--- config.mk ---
export PLATFORM = ihp-sg13g2
export DESIGN_NAME = corr_integrator
export DESIGN_NICKNAME = d
export VERILOG_FILES = /design/src/rtl/corr_pkg.sv /design/src/rtl/sat_accum.sv /design/src/rtl/corr_integrator.sv
export SDC_FILE = /design/constraint.sdc
export NUM_CORES = 1
export LEC_CHECK = 0
export BUFFER_PORTS_ARGS = -buffer_cell sg13g2_buf_2
export CORE_MARGIN = 17
export CORE_UTILIZATION = 47
export CTS_BUF_LIST = sg13g2_buf_2
export DETAILED_ROUTE_END_ITERATION = 6
export PLACE_DENSITY_LB_ADDON = 0.05
export SLEW_MARGIN = 20
export SYNTH_ARGS = -nofsm -noshare
export SYNTH_HDL_FRONTEND = slang
export SYNTH_HIERARCHICAL = 1
export SYNTH_SLANG_ARGS = --single-unit
--- constraint.sdc ---
create_clock -name clk -period 1.6 [get_ports clk]
set_input_delay 0.08 -clock clk [delete_from_list [all_inputs] [get_ports clk]]
set_output_delay 0.08 -clock clk [all_outputs]
set_load 0.01 [all_outputs]
--- src/rtl/corr_pkg.sv ---
// Shared types and defaults for the coincidence integrator.
package corr_pkg;

  localparam int RESOLUTION_DEF = 64;

  typedef enum logic [1:0] {
    ST_IDLE      = 2'd0,
    ST_INTEGRATE = 2'd1,
    ST_RESTART   = 2'd2
  } state_e;

endpackage

--- src/rtl/sat_accum.sv ---
// Saturating up-counter with synchronous clear. The 'sum' port shows the
// value this cycle's increment produces, so the owner can capture a window
// total that already includes the final sample.
module sat_accum
  import corr_pkg::*;
#(
  parameter int W = RESOLUTION_DEF
) (
  input  logic         clk,
  input  logic         reset,
  input  logic         clr,
  input  logic         inc,
  output logic [W-1:0] sum
);

  logic [W-1:0] count_q, count_d;

  // Increment unless already all-ones; clear wins over the increment
  always_comb begin
    sum     = count_q;
    if (inc && (count_q != '1)) sum = count_q + W'(1);
    count_d = clr ? '0 : sum;
  end

  // Count register, zeroed by the active-low synchronous reset
  always_ff @(posedge clk) begin
    if (!reset) count_q <= '0;
    else        count_q <= count_d;
  end

endmodule

--- src/rtl/corr_integrator.sv ---
// Coincidence / singles integrator over windows framed by an external
// window counter. Define CORR_INTEGRATOR_SINGLES_EN to build the per-channel
// singles counters; otherwise result_a/result_b read as zero.
module corr_integrator
  import corr_pkg::*;
#(
  parameter int RESOLUTION = RESOLUTION_DEF
) (
  input  logic                  clk,
  input  logic                  reset,
  input  logic                  enable,
  input  logic                  sample_a,
  input  logic                  sample_b,
  input  logic                  overflow,
  output logic                  counter_reset,
  output logic [RESOLUTION-1:0] result_cross,
  output logic [RESOLUTION-1:0] result_a,
  output logic [RESOLUTION-1:0] result_b,
  output logic                  result_valid,
  input  logic                  result_ready,
  output logic                  overrun
);

  state_e state_q, state_d;
  logic   overflow_d_q;
  logic   in_int, win_end, acc_clr, load;
  logic   valid_q, valid_d, overrun_q, overrun_d;
  logic [RESOLUTION-1:0] sum_cross, cross_q, cross_d;

  assign in_int  = (state_q == ST_INTEGRATE);
  // Only the rising edge of the level flag ends a window; enable low aborts
  assign win_end = in_int && enable && overflow && !overflow_d_q;
  // Accumulators sit at zero outside INTEGRATE and restart after each window
  assign acc_clr = !in_int || !enable || win_end;

  // Next-state: enable low forces IDLE from any state
  always_comb begin
    state_d = state_q;
    case (state_q)
      ST_IDLE:      if (enable)    state_d = ST_RESTART;
      ST_INTEGRATE: if (win_end)   state_d = ST_RESTART;
      ST_RESTART:   if (!overflow) state_d = ST_INTEGRATE;
      default:                     state_d = ST_IDLE;
    endcase
    if (!enable) state_d = ST_IDLE;
  end

  // Result handshake: load a finished window unless an unconsumed one blocks it
  always_comb begin
    valid_d   = valid_q;
    overrun_d = overrun_q;
    load      = 1'b0;
    if (win_end) begin
      if (!valid_q || result_ready) begin
        load    = 1'b1;
        valid_d = 1'b1;
      end else begin
        overrun_d = 1'b1;
      end
    end else if (valid_q && result_ready) begin
      valid_d = 1'b0;
    end
    cross_d = load ? sum_cross : cross_q;
  end

  // State, edge-detect and result registers
  always_ff @(posedge clk) begin
    if (!reset) begin
      state_q      <= ST_IDLE;
      overflow_d_q <= 1'b0;
      valid_q      <= 1'b0;
      overrun_q    <= 1'b0;
      cross_q      <= '0;
    end else begin
      state_q      <= state_d;
      overflow_d_q <= overflow;
      valid_q      <= valid_d;
      overrun_q    <= overrun_d;
      cross_q      <= cross_d;
    end
  end

  sat_accum #(.W(RESOLUTION)) u_acc_cross (
    .clk(clk), .reset(reset), .clr(acc_clr),
    .inc(in_int && sample_a && sample_b), .sum(sum_cross)
  );

`ifdef CORR_INTEGRATOR_SINGLES_EN
  logic [RESOLUTION-1:0] sum_a, sum_b, res_a_q, res_a_d, res_b_q, res_b_d;

  sat_accum #(.W(RESOLUTION)) u_acc_a (
    .clk(clk), .reset(reset), .clr(acc_clr),
    .inc(in_int && sample_a), .sum(sum_a)
  );
  sat_accum #(.W(RESOLUTION)) u_acc_b (
    .clk(clk), .reset(reset), .clr(acc_clr),
    .inc(in_int && sample_b), .sum(sum_b)
  );

  // Singles results follow the same load decision as the cross result
  always_comb begin
    res_a_d = load ? sum_a : res_a_q;
    res_b_d = load ? sum_b : res_b_q;
  end

  // Singles result registers
  always_ff @(posedge clk) begin
    if (!reset) begin
      res_a_q <= '0;
      res_b_q <= '0;
    end else begin
      res_a_q <= res_a_d;
      res_b_q <= res_b_d;
    end
  end

  assign result_a = res_a_q;
  assign result_b = res_b_q;
`else
  assign result_a = '0;
  assign result_b = '0;
`endif

  assign counter_reset = !in_int;
  assign result_cross  = cross_q;
  assign result_valid  = valid_q;
  assign overrun       = overrun_q;

endmodule

======== After elaboration in Yosys (flattened, before gate mapping) ========
Index checks and enable logic that the tools add are counted.
W data, S select, Z words.
storage, ports and cells
  logic and storage cells ................. 45
  bits of input ports ..................... 7
  flip-flop bits (word level) ............. 133
  output and inout bits ................... 195
cells by class
  eq/ne operators ......................... 6
  $add $sub $neg .......................... 1
  bitwise gates (word level) .............. 2
  reduce and logical (&&, ||, !) cells .... 21
  mux-type cells .......................... 9
operator list
  operator                 count
  $add A64 B1 Y64 const B  1
  $mux W64                 1
  $ne A64 B64 Y1 const B   1
  $reduce_and A2 Y1        4
  $logic_and A1 B1 Y1      7
  $pmux W2 S3              1
  $mux W1                  5
  $logic_not A1 Y1         4
  $mux W2                  2
  $ne A2 B1 Y1 const B     2
  $logic_or A1 B1 Y1       3
  $eq A2 B1 Y1 const B     1
  $eq A2 B2 Y1 const B     1
  $logic_not A2 Y1         1
  $ne A2 B2 Y1 const B     1
  $not A1 Y1               2
  $reduce_bool A2 Y1       1
  $reduce_or A2 Y1         1

======== Longest topological paths before layout ========
Gate-level depths: netlist of the first run.
  word-level depth ........................ 6
  depth in mapped cells ................... 11

======== Modules after synthesis ========
The synthesis of the first run kept the hierarchy.
by module, submodules not included
  module           times used  area each (um^2)  cells each
  corr_integrator  1           7286.6            437
  sat_accum        1           6707.8            398

======== Worst setup path before layout of the first run ========
OpenSTA, ideal clock, no wires.
  kind .................................... register to register
  from .................................... reg state_q[0]
  to ...................................... reg cross_q[55] (netlist: result_cross[55])
  stages on the path, launching flop included .. 12
  arrival time ............................ 1597 ps
  setup time .............................. 122 ps
  setup slack ............................. -119 ps
  cell sequence ........................... dfrbpq_1 nor2b_1 and3_1 inv_1 or3_1 buf_4 nor4_2 buf_8 nand4_1 xnor2_1 and2_1 mux2_1
between the ends
  cells in the longest elaborated chain, start to end .. 5
ends and longest elaborated chain
  element                           line                   RTL
  from (decl)                       corr_integrator.sv:24  state_e state_q, state_d;
  from (signal assigned)            corr_integrator.sv:75  state_q <= state_d;
  $eq A2 B1 Y1                      corr_integrator.sv:30  assign in_int = (state_q == ST_INTEGRATE);
  $logic_and A1 B1 Y1 (2 in a row)  corr_integrator.sv:85  .inc(in_int && sample_a && sample_b), .sum(sum_cross)
  $logic_and A1 B1 Y1               sat_accum.sv:21        if (inc && (count_q != '1)) sum = count_q + W'(1);
  $mux W64                          sat_accum.sv:21
  named net sum_cross[55]           corr_integrator.sv:28  logic [RESOLUTION-1:0] sum_cross, cross_q, cross_d;
  to (signal assigned)              corr_integrator.sv:79  cross_q <= cross_d;
  to (decl)                         corr_integrator.sv:28
The timed path passes the listed nets, and every way through them passes these cells.
A chain may end at the register's enable or synchronous reset.

======== Worst setup path after layout of the first run ========
  from .................................... reg u_acc_cross.count_q[25]
  to ...................................... reg cross_q[32] (netlist: result_cross[32])
between the ends
  cells in the longest elaborated chain, start to end .. 3
ends and longest elaborated chain
  element                                                  line                   RTL
  from (decl)                                              sat_accum.sv:16        logic [W-1:0] count_q, count_d;
  from (signal assigned)                                   sat_accum.sv:28        else count_q <= count_d;
  branches (longest 2 deep; another with $add A64 B1 Y64)  --
  $mux W64 (*)                                             sat_accum.sv:21
  named net sum_cross[32]                                  corr_integrator.sv:28
Mark *: on every way through the listed nets, which the timed path passes.

==> results of run 1 <==
-- kinds of logic after synthesis --
logic type / Yosys count / share of synthesized area
buffers and inverters: 195 / 0.122
other: 3 / 0.00156
XOR/XNOR: 63 / 0.0653
AND/OR/NAND/NOR: 352 / 0.242
AO/OA/AOI/OAI: 20 / 0.0135
multiplexers: 69 / 0.0900
flip-flops: 133 / 0.466
-- metrics by stage --
stage                     instance area [µm²]  setup WS, ns  hold WS (ns)
final                                   18000       -0.0956         0.195
after global routing                    18000        -0.237         0.144
after CTS                               17400       -0.0780         0.178
after detailed placement                16500        -0.129         0.262
after global placement                  16500        -0.139         0.260
after floorplan                         15900       -0.0375         0.167
-- metal layers --
metal / vias up / track usage
Metal5: - / 0
Metal3: 73 / 0.142
Metal2: 2515 / 0.185
Metal4: 2 / 0.000833
Metal1: 3337 / -
-- placed cells by master, fill, tap and decap left out, types with 2 or more instances in the layout --
cell type | Yosys | routed
nor4_2 | 4 | 14
nand3_1 | 23 | 23
xnor2_1 | 35 | 35
or4_1 | 3 | 3
nor2_2 | 0 | 2
and2_1 | 198 | 198
or2_1 | 3 | 3
mux2_2 | 4 | 4
and4_1 | 9 | 9
tiehi | 2 | 133
a21oi_2 | 0 | 13
a21o_1 | 2 | 2
nand2_2 | 1 | 9
nor2b_1 | 3 | 2
buf_4 | 2 | 6
buf_8 | 4 | 23
nand4_1 | 25 | 25
dlygate4sd3_1 | 0 | 5
and3_1 | 5 | 4
dfrbpq_1 | 133 | 132
xor2_1 | 28 | 28
nand2_1 | 26 | 18
or2_2 | 2 | 2
inv_1 | 16 | 20
nand2b_1 | 5 | 5
mux2_1 | 65 | 65
nor3_1 | 14 | 2
buf_2 | 8 | 148
nor3_2 | 5 | 17
nand3b_1 | 2 | 2
tielo | 1 | 128
nor2_1 | 11 | 9
buf_16 | 6 | 3
buf_1 | 159 | 174
a21oi_1 | 17 | 4
-- Yosys cell counts, types with 3 or more instances --
library cell	instances	share of area
a21oi_1	17	0.011
and2_1	198	0.13
and3_1	5	0.0045
and4_1	9	0.0093
buf_1	159	0.082
buf_16	6	0.019
buf_2	8	0.0052
buf_8	4	0.0067
dfrbpq_1	133	0.47
inv_1	16	0.0062
mux2_1	65	0.084
mux2_2	4	0.0057
nand2_1	26	0.013
nand2b_1	5	0.0032
nand3_1	23	0.015
nand4_1	25	0.019
nor2_1	11	0.0057
nor2b_1	3	0.0019
nor3_1	14	0.0091
nor3_2	5	0.0058
nor4_1	11	0.0086
nor4_2	4	0.0062
or2_1	3	0.0019
or4_1	3	0.0031
xnor2_1	35	0.036
xor2_1	28	0.029
-- report_power, final --
part | total, mW | switching (mW) | internal (mW)
Sequential | 4.48 | 0.000769 | 4.48
Combinational | 0.185 | 0.154 | 0.0300
Clock | 1.44 | 0.822 | 0.622
-- area by class of cell --
type,instances,share of cell area
timing repair buffer,309,0.166
multi-input combinational,504,0.336
inverter,16,0.00493
clock buffer,50,0.0252
sequential,133,0.361
clock inverter,5,0.00151
tie,261,0.105
-- state kept, by name, summed over array words and instances (netlist names) --
name / flops
result_cross: 64
overrun: 1
overflow_d_q: 1
state_q: 2
u_acc_cross/count_q: 64
result_valid: 1
-- what timing repair did --
| item | CTS | global route |
|---|---|---|
| setup buffers | 18 | 29 |
| endpoints found under the setup margin | 92 | 127 |
| gates resized for setup | 29 | 49 |
| endpoints found under the hold margin | 5 | 0 |
| cloned | 0 | 0 |
| pin swaps | 46 | 85 |
| hold buffers | 5 | 0 |
-- worst max-delay path: stages, from the launching register on --
cell and delay, ns:
dfrbpq_1 0.19, nand4_1 0.18, buf_1 0.11, or4_1 0.17, or4_2 0.27, buf_8 0.11, buf_16 0.08, nor3_2 0.08
xor2_1 0.16, and2_1 0.12, mux2_1 0.10
-- worst max path at each step --
| stage | slack [ns] | start | cells after the start | end |
|---|---|---|---|---|
| 2_1_floorplan | -0.04 | u_acc_cross/count_q[2]$_SDFF_PP0_ | 10 | result_cross[55]$_SDFFE_PN0P_ |
| 3_3_place_gp | -0.14 | state_q[0]$_SDFFE_PN0P_ | 9 | result_cross[37]$_SDFFE_PN0P_ |
| 3_5_place_dp | -0.13 | state_q[0]$_SDFFE_PN0P_ | 10 | result_cross[61]$_SDFFE_PN0P_ |
| 4_1_cts | -0.08 | state_q[0]$_SDFFE_PN0P_ | 9 | result_cross[32]$_SDFFE_PN0P_ |
| 5_1_grt | -0.24 | u_acc_cross/count_q[15]$_SDFF_PP0_ | 9 | result_cross[61]$_SDFFE_PN0P_ |
| 6_report | -0.1 | u_acc_cross/count_q[25]$_SDFF_PP0_ | 10 | result_cross[32]$_SDFFE_PN0P_ |
==> run metrics, run 1 <==
status=finished, violations left; failing checks=max-fanout violations, negative setup slack; Layout fillers=1603; Synth Cell Area=14000 µm²; router iterations before antenna repair=4; Power Total=6.10 mW; Critical Path End Type=flop; LEAKAGE=782 nW; area of the multi-input gates=6050 µm²; Core ar.=29200 µm²; cell count after synthesis=835; total grt overflow=0; Metal2 wire length=12800 µm; hold endpoint=state_q[0]$_SDFFE_PN0P_; largest net degree at the start of global routing=17; Least-Margin Pin Slew=0.377 ns; Hold WC Path Type=input port to flop; Row Count=45; Ys Warns=4; Worst-Skew Late Latency=0.45 ns; WL/cell=20.3 µm; crit path DAT=2.01 ns; Final Non-Filler Cells=1278; unrepaired setup endpoints after global routing=yes; IO buf count=73; Die X=207 µm; DIE HEIGHT=207 µm; post-synthesis area per instance=16.8 µm²; I/O Pins=202; Max VDD drop=5.55 mV; Min-Delay Path Depth=4; Metal3 wire len=12700 µm; Final #Nets=1281; share of cells above drive strength 1=0.192; final setup fails=94; CTS Sinks=133; initial core utilization=0.479; min Tclk post-route=1.70 ns; critical path class=flop to flop; number of DRC markers in iteration 0=237; first-pass GRT wire length=40100 µm; Vias/cell=4.64; antenna violations before repair=0; gpl congestion=0.603; post-route clock period utilization=1.06; max_cap viols=0; Slew Viols, Final=0; register area=6520 µm²; Core Util, Final=0.617; Metal4 WL post-DR=514 µm; top layer in use=Metal5; min-delay src=enable; CTS tree=done; Synth Flop Type=dfrbpq_1; gr usage total=0.0810; Fin. Hold Viols=0; Worst slew margin=0.850; Max Clk Rate=590 MHz; Crit path required time=1.91 ns; worst r2r path cells=10; via count of the first global-routing pass=6431; dpl cells=1172; setup TNS=-4.11 ns; power per cell area=338 nW/µm²; WL final=26000 µm; max-fanout violation count=1; Post-DRT Antenna Nets=0; Tapcells=0; # diodes=0; H-tree lvl count=5; sequential fraction of the synthesis area=0.466; CTS max path bufs=3; clock skew=0.0289 ns; register bit total from synthesis=133; Final WS setup=-0.0956 ns; CTS buffer count=49; Reg2Reg Capture Point=result_cross[32]$_SDFFE_PN0P_; Vias=5927; die area=42700 µm²; DP HPWL=20100 µm; DRC Markers=0; Synth-to-Final Area Change=28.9%; Clock Tree Root=buf_2; Worst setup SP type=flop; post-synth cell types=36; r2r startpoint=u_acc_cross/count_q[25]$_SDFF_PP0_; clock-pin slew on the worst setup and hold paths=0.05 ns; r2r setup slk=-0.1 ns; Worst Path Max Fanout=8
Power figures use the tool's default switching activity.
==> run 2: changes to the inputs <==
--- a/config.mk
+++ b/config.mk
@@ -6,7 +6,6 @@
 export NUM_CORES = 1
 export LEC_CHECK = 0
 export BUFFER_PORTS_ARGS = -buffer_cell sg13g2_buf_2
-export CORE_MARGIN = 17
 export CORE_UTILIZATION = 47
 export CTS_BUF_LIST = sg13g2_buf_2
 export DETAILED_ROUTE_END_ITERATION = 6
==> run metrics, run 2 (synthesis gave the netlist of run 1 again) <==
status=finished, violations left; failing checks=max-fanout violations, negative setup slack; gpl congestion=0.590; antenna violations before repair=0; top layer in use=Metal4; post-route clock period utilization=1.10; Post-DRT Antenna Nets=0; max-fanout violation count=1; Worst Path Max Fanout=5; # diodes=0; Max VDD drop=4.65 mV; Final WS setup=-0.158 ns; IO buf count=73; hold endpoint=state_q[0]$_SDFFE_PN0P_; Worst setup SP type=flop; min-delay src=enable; Fin. Hold Viols=0; Tapcells=0; DRC Markers=0; die area=43100 µm²; clock-pin slew on the worst setup and hold paths=0.06 ns; WL final=26600 µm; Core ar.=29200 µm²; router iterations before antenna repair=4; unrepaired setup endpoints after global routing=yes; Metal3 wire len=12800 µm; gr usage total=0.0810; Row Count=45; initial core utilization=0.479; share of cells above drive strength 1=0.187; Min-Delay Path Depth=4; Metal4 WL post-DR=96 µm; Final #Nets=1290; most frequent cells in the layout=198 x and2_1, 188 x buf_1, 154 x buf_2; CTS Sinks=133; H-tree lvl count=5; DP Area=16500 µm²; commonest non-fill, non-tap cell in the layout=and2_1; Crit path required time=1.93 ns; r2r setup slk=-0.16 ns; first-pass GRT wire length=40300 µm; Critical Path End Type=flop; Metal2 wire length=13700 µm; number of DRC markers in iteration 0=202; CTS buffer count=49; DIE HEIGHT=208 µm; max_cap viols=0; I/O Pins=202; min Tclk post-route=1.76 ns; dpl ws=-0.114 ns; worst r2r path cells=9; DP HPWL=20600 µm; largest net degree at the start of global routing=17; Worst-Skew Late Latency=0.45 ns; r2r startpoint=u_acc_cross/count_q[24]$_SDFF_PP0_; Reg2Reg Capture Point=result_cross[43]$_SDFFE_PN0P_; Clock Tree Root=buf_2; Vias=5928; Die X=208 µm; final setup fails=98; total grt overflow=0; Max Clk Rate=569 MHz; critical path class=flop to flop; Hold WC Path Type=input port to flop; power per cell area=341 nW/µm²; Least-Margin Pin Slew=0.238 ns; CTS max path bufs=3; CTS tree=done; clock skew=0.0274 ns; LEAKAGE=790 nW; crit path DAT=2.08 ns; via count of the first global-routing pass=6503; Slew Viols, Final=0; final non-filler cell area=17900 µm²; Worst slew margin=0.905; WL/cell=20.7 µm; Synth-to-Final Area Change=28.0%; Vias/cell=4.61
==> run 2: timing repair <==
action / in CTS / in global routing
setup buffers: 25 / 33
hold buffers: 6 / 0
endpoints found under the hold margin: 6 / 0
gates cloned: 0 / 0
endpoints found under the setup margin: 88 / 125
gates resized for setup: 24 / 51
pin swaps: 41 / 53
==> run 2: per-layer routing <==
| metal | vias up | GRT usage |
|---|---|---|
| Metal3 | 27 | 0.145 |
| Metal5 | - | 0 |
| Metal2 | 2561 | 0.182 |
| Metal1 | 3340 | - |
| Metal4 | 0 | 0 |
==> run 2: metrics by stage <==
stage	utilization	TNS [ns]	hold slack (ns)	std cells	total power, mW
floorplan	-	-0.0798	0.167	1093	4.73
global placement	0.563	-2.56	0.254	1175	4.70
detailed placement	0.563	-2.96	0.260	1175	4.70
CTS	0.595	-2.87	0.174	1260	6.11
global route	0.613	-18.30	0.146	1286	6.32
finish	0.613	-5.19	0.195	1286	6.10
==> run 2: layout make-up <==
class                      count  area, µm²
clock inverter                 5       27.2
fill                        1593      11300
clock buffer                  49        445
tie                          261       1890
inverter                      16       88.9
multi-input combinational    504       6050
timing repair buffer         318       2890
sequential                   133       6520
==> run 2: critical path, cell delays in order, from the launching register on <==
cell and delay (ns):
dfrbpq_1 0.20, nand4_1 0.17, buf_1 0.12, or4_1 0.19, or4_2 0.30, nor3_2 0.13
nand4_1 0.17, xnor2_1 0.16, and2_1 0.13, mux2_1 0.09
==> run 2: where the power goes <==
part / switching [mW] / internal [mW] / total [mW]
sequential: 0.000858 / 4.47 / 4.48
combinational: 0.156 / 0.0315 / 0.187
clock: 0.828 / 0.610 / 1.44
==> run 2: worst max path at each step <==
stage | from | endpoint | slack, ns
CTS | state_q[0]$_SDFFE_PN0P_ | result_cross[61]$_SDFFE_PN0P_ | -0.11
detailed placement | state_q[0]$_SDFFE_PN0P_ | result_cross[23]$_SDFFE_PN0P_ | -0.11
floorplan | u_acc_cross/count_q[2]$_SDFF_PP0_ | result_cross[55]$_SDFFE_PN0P_ | -0.04
finish | u_acc_cross/count_q[24]$_SDFF_PP0_ | result_cross[43]$_SDFFE_PN0P_ | -0.16
global placement | state_q[0]$_SDFFE_PN0P_ | result_cross[37]$_SDFFE_PN0P_ | -0.11
global route | u_acc_cross/count_q[24]$_SDFF_PP0_ | result_cross[43]$_SDFFE_PN0P_ | -0.24
==> run 3: changes to the inputs <==
==> constraint.sdc (replaced) <==
create_clock -name clk -period 1.8 [get_ports clk]
set_input_delay 0.09 -clock clk [delete_from_list [all_inputs] [get_ports clk]]
set_output_delay 0.09 -clock clk [all_outputs]
set_load 0.01 [all_outputs]
==> run metrics, run 3 (synthesis gave the netlist of run 1 again) <==
H-tree lvl count=5; r2r setup slk=0.09 ns; DP HPWL=19200 µm; Post-DRT Antenna Nets=0; max_cap viols=0; Layout fillers=1702; CTS buffer count=49; r2r startpoint=u_acc_cross/count_q[21]$_SDFF_PP0_; Synth-to-Final Area Change=17.3%; worst r2r path cells=8; Tapcells=0; IO buf count=73; DIE HEIGHT=208 µm; hold endpoint=state_q[0]$_SDFFE_PN0P_; Clock Tree Root=buf_2; Worst-Skew Late Latency=0.43 ns; Worst setup SP type=flop; via count of the first global-routing pass=5981; LEAKAGE=850 nW; DRC Markers=0; I/O Pins=202; Power Total=5.40 mW; status=finished, violations left; Core ar.=29200 µm²; min-delay src=reset; Core Util, Final=0.562; largest net degree at the start of global routing=17; min Tclk post-route=1.71 ns; final setup fails=0; die area=43100 µm²; gpl congestion=0.591; failing checks=max-fanout violations; Crit path required time=2.11 ns; area of the multi-input gates=5780 µm²; power per cell area=329 nW/µm²; Final #Nets=1172; Reg2Reg Capture Point=result_cross[35]$_SDFFE_PN0P_; WL final=24100 µm; Min-Delay Path Depth=4; commonest non-fill, non-tap cell in the layout=and2_1; Worst Path Max Fanout=8; CTS max path bufs=3; first-pass GRT wire length=37600 µm; clock skew=0.0264 ns; Switch Pwr=0.861 mW; Die X=208 µm; Comb pwr share=0.029; most frequent cells in the layout=198 x and2_1, 136 x buf_2, 133 x dfrbpq_1, 133 x tiehi, 128 x tielo; post-route clock period utilization=0.951; share of cells above drive strength 1=0.138; router iterations before antenna repair=4; Max Clk Rate=584 MHz; CTS Sinks=133; clock-pin slew on the worst setup and hold paths=0.06 ns; Least-Margin Pin Slew=0.342 ns; Fin. Hold Viols=0; initial core utilization=0.479; Vias/cell=4.72; number of DRC markers in iteration 0=199; max-fanout violation count=1; clock share of power=0.234; antenna violations before repair=0; Vias=5512; total grt overflow=0; # diodes=0; Internal Pwr Total=4.54 mW; WL/cell=20.7 µm; Critical Path End Type=flop; Hold WC Path Type=input port to flop; register area=6520 µm²; critical path class=flop to flop; Row Count=45; gr usage total=0.0750; crit path DAT=2.02 ns; CTS tree=done; sequential cell fraction of total power=0.736; Slew Viols, Final=0; Max VDD drop=6.23 mV; Sw Ratio=0.159; Worst slew margin=0.863; unrepaired setup endpoints after global routing=yes
## run 3: layout make-up
cell class              instances  area share
inverters                      16     0.00530
tie cells                     261       0.115
multi-input cells             504       0.352
clock buffers                  49      0.0271
repair buffers                200       0.102
flip-flops and latches        133       0.397
clock inverters                 5     0.00166
## run 3: worst max path at each step
stage / from / end / slack (ns) / cells after the start
finish: u_acc_cross/count_q[21]$_SDFF_PP0_ / result_cross[35]$_SDFFE_PN0P_ / 0.09 / 8
global route: u_acc_cross/count_q[29]$_SDFF_PP0_ / result_cross[13]$_SDFFE_PN0P_ / -0.04 / 9
CTS: state_q[0]$_SDFFE_PN0P_ / result_cross[54]$_SDFFE_PN0P_ / 0.03 / 11
detailed placement: state_q[0]$_SDFFE_PN0P_ / result_cross[51]$_SDFFE_PN0P_ / 0.06 / 11
global placement: u_acc_cross/count_q[4]$_SDFF_PP0_ / result_cross[31]$_SDFFE_PN0P_ / 0.08 / 8
floorplan: state_q[0]$_SDFFE_PN0P_ / result_cross[55]$_SDFFE_PN0P_ / 0.08 / 11
## run 3: layer usage
layer	up-vias	GRT usage	wire, µm
Metal5	-	0	6
Metal4	2	0	187
Metal3	36	0.141	12400
Metal2	2371	0.160	11500
Metal1	3103	-	-
## run 3: through the flow
step / cell area (µm²) / worst slack (ns) / setup TNS [ns] / cells / hold slack (ns)
after CTS: 16100 / 0.0276 / 0 / 1135 / 0.0669
final: 16400 / 0.0885 / 0 / 1168 / 0.0762
after global routing: 16400 / -0.0429 / -0.244 / 1168 / 0.0422
after floorplan: 15900 / 0.0814 / 0 / 1093 / 0.177
after global placement: 15600 / 0.0754 / 0 / 1077 / 0.265
after detailed placement: 15600 / 0.0620 / 0 / 1077 / 0.264
## run 3: critical path: stages, from the launching register on
cell and delay, ns:
dfrbpq_1 0.27, nand3_1 0.11, or4_1 0.23, or4_2 0.29
buf_2 0.15, nor4_1 0.18, xor2_1 0.17, and2_1 0.11
mux2_1 0.08
## run 3: power by group through the flow
stage                     combinational (mW)  clock [mW]  sequential [mW]
after floorplan                        0.166           0             4.04
after global placement                 0.133           0             4.04
after detailed placement               0.132           0             4.04
after CTS                              0.138        1.31             3.98
after global routing                   0.183        1.45             3.97
final                                  0.159        1.27             3.98
## run 3: timing repair
action / CTS / global route
endpoints found under the hold margin: 5 / 0
setup buffers: 0 / 33
hold buffers: 4 / 0
endpoints found under the setup margin: 0 / 45
gates resized for setup: 0 / 7
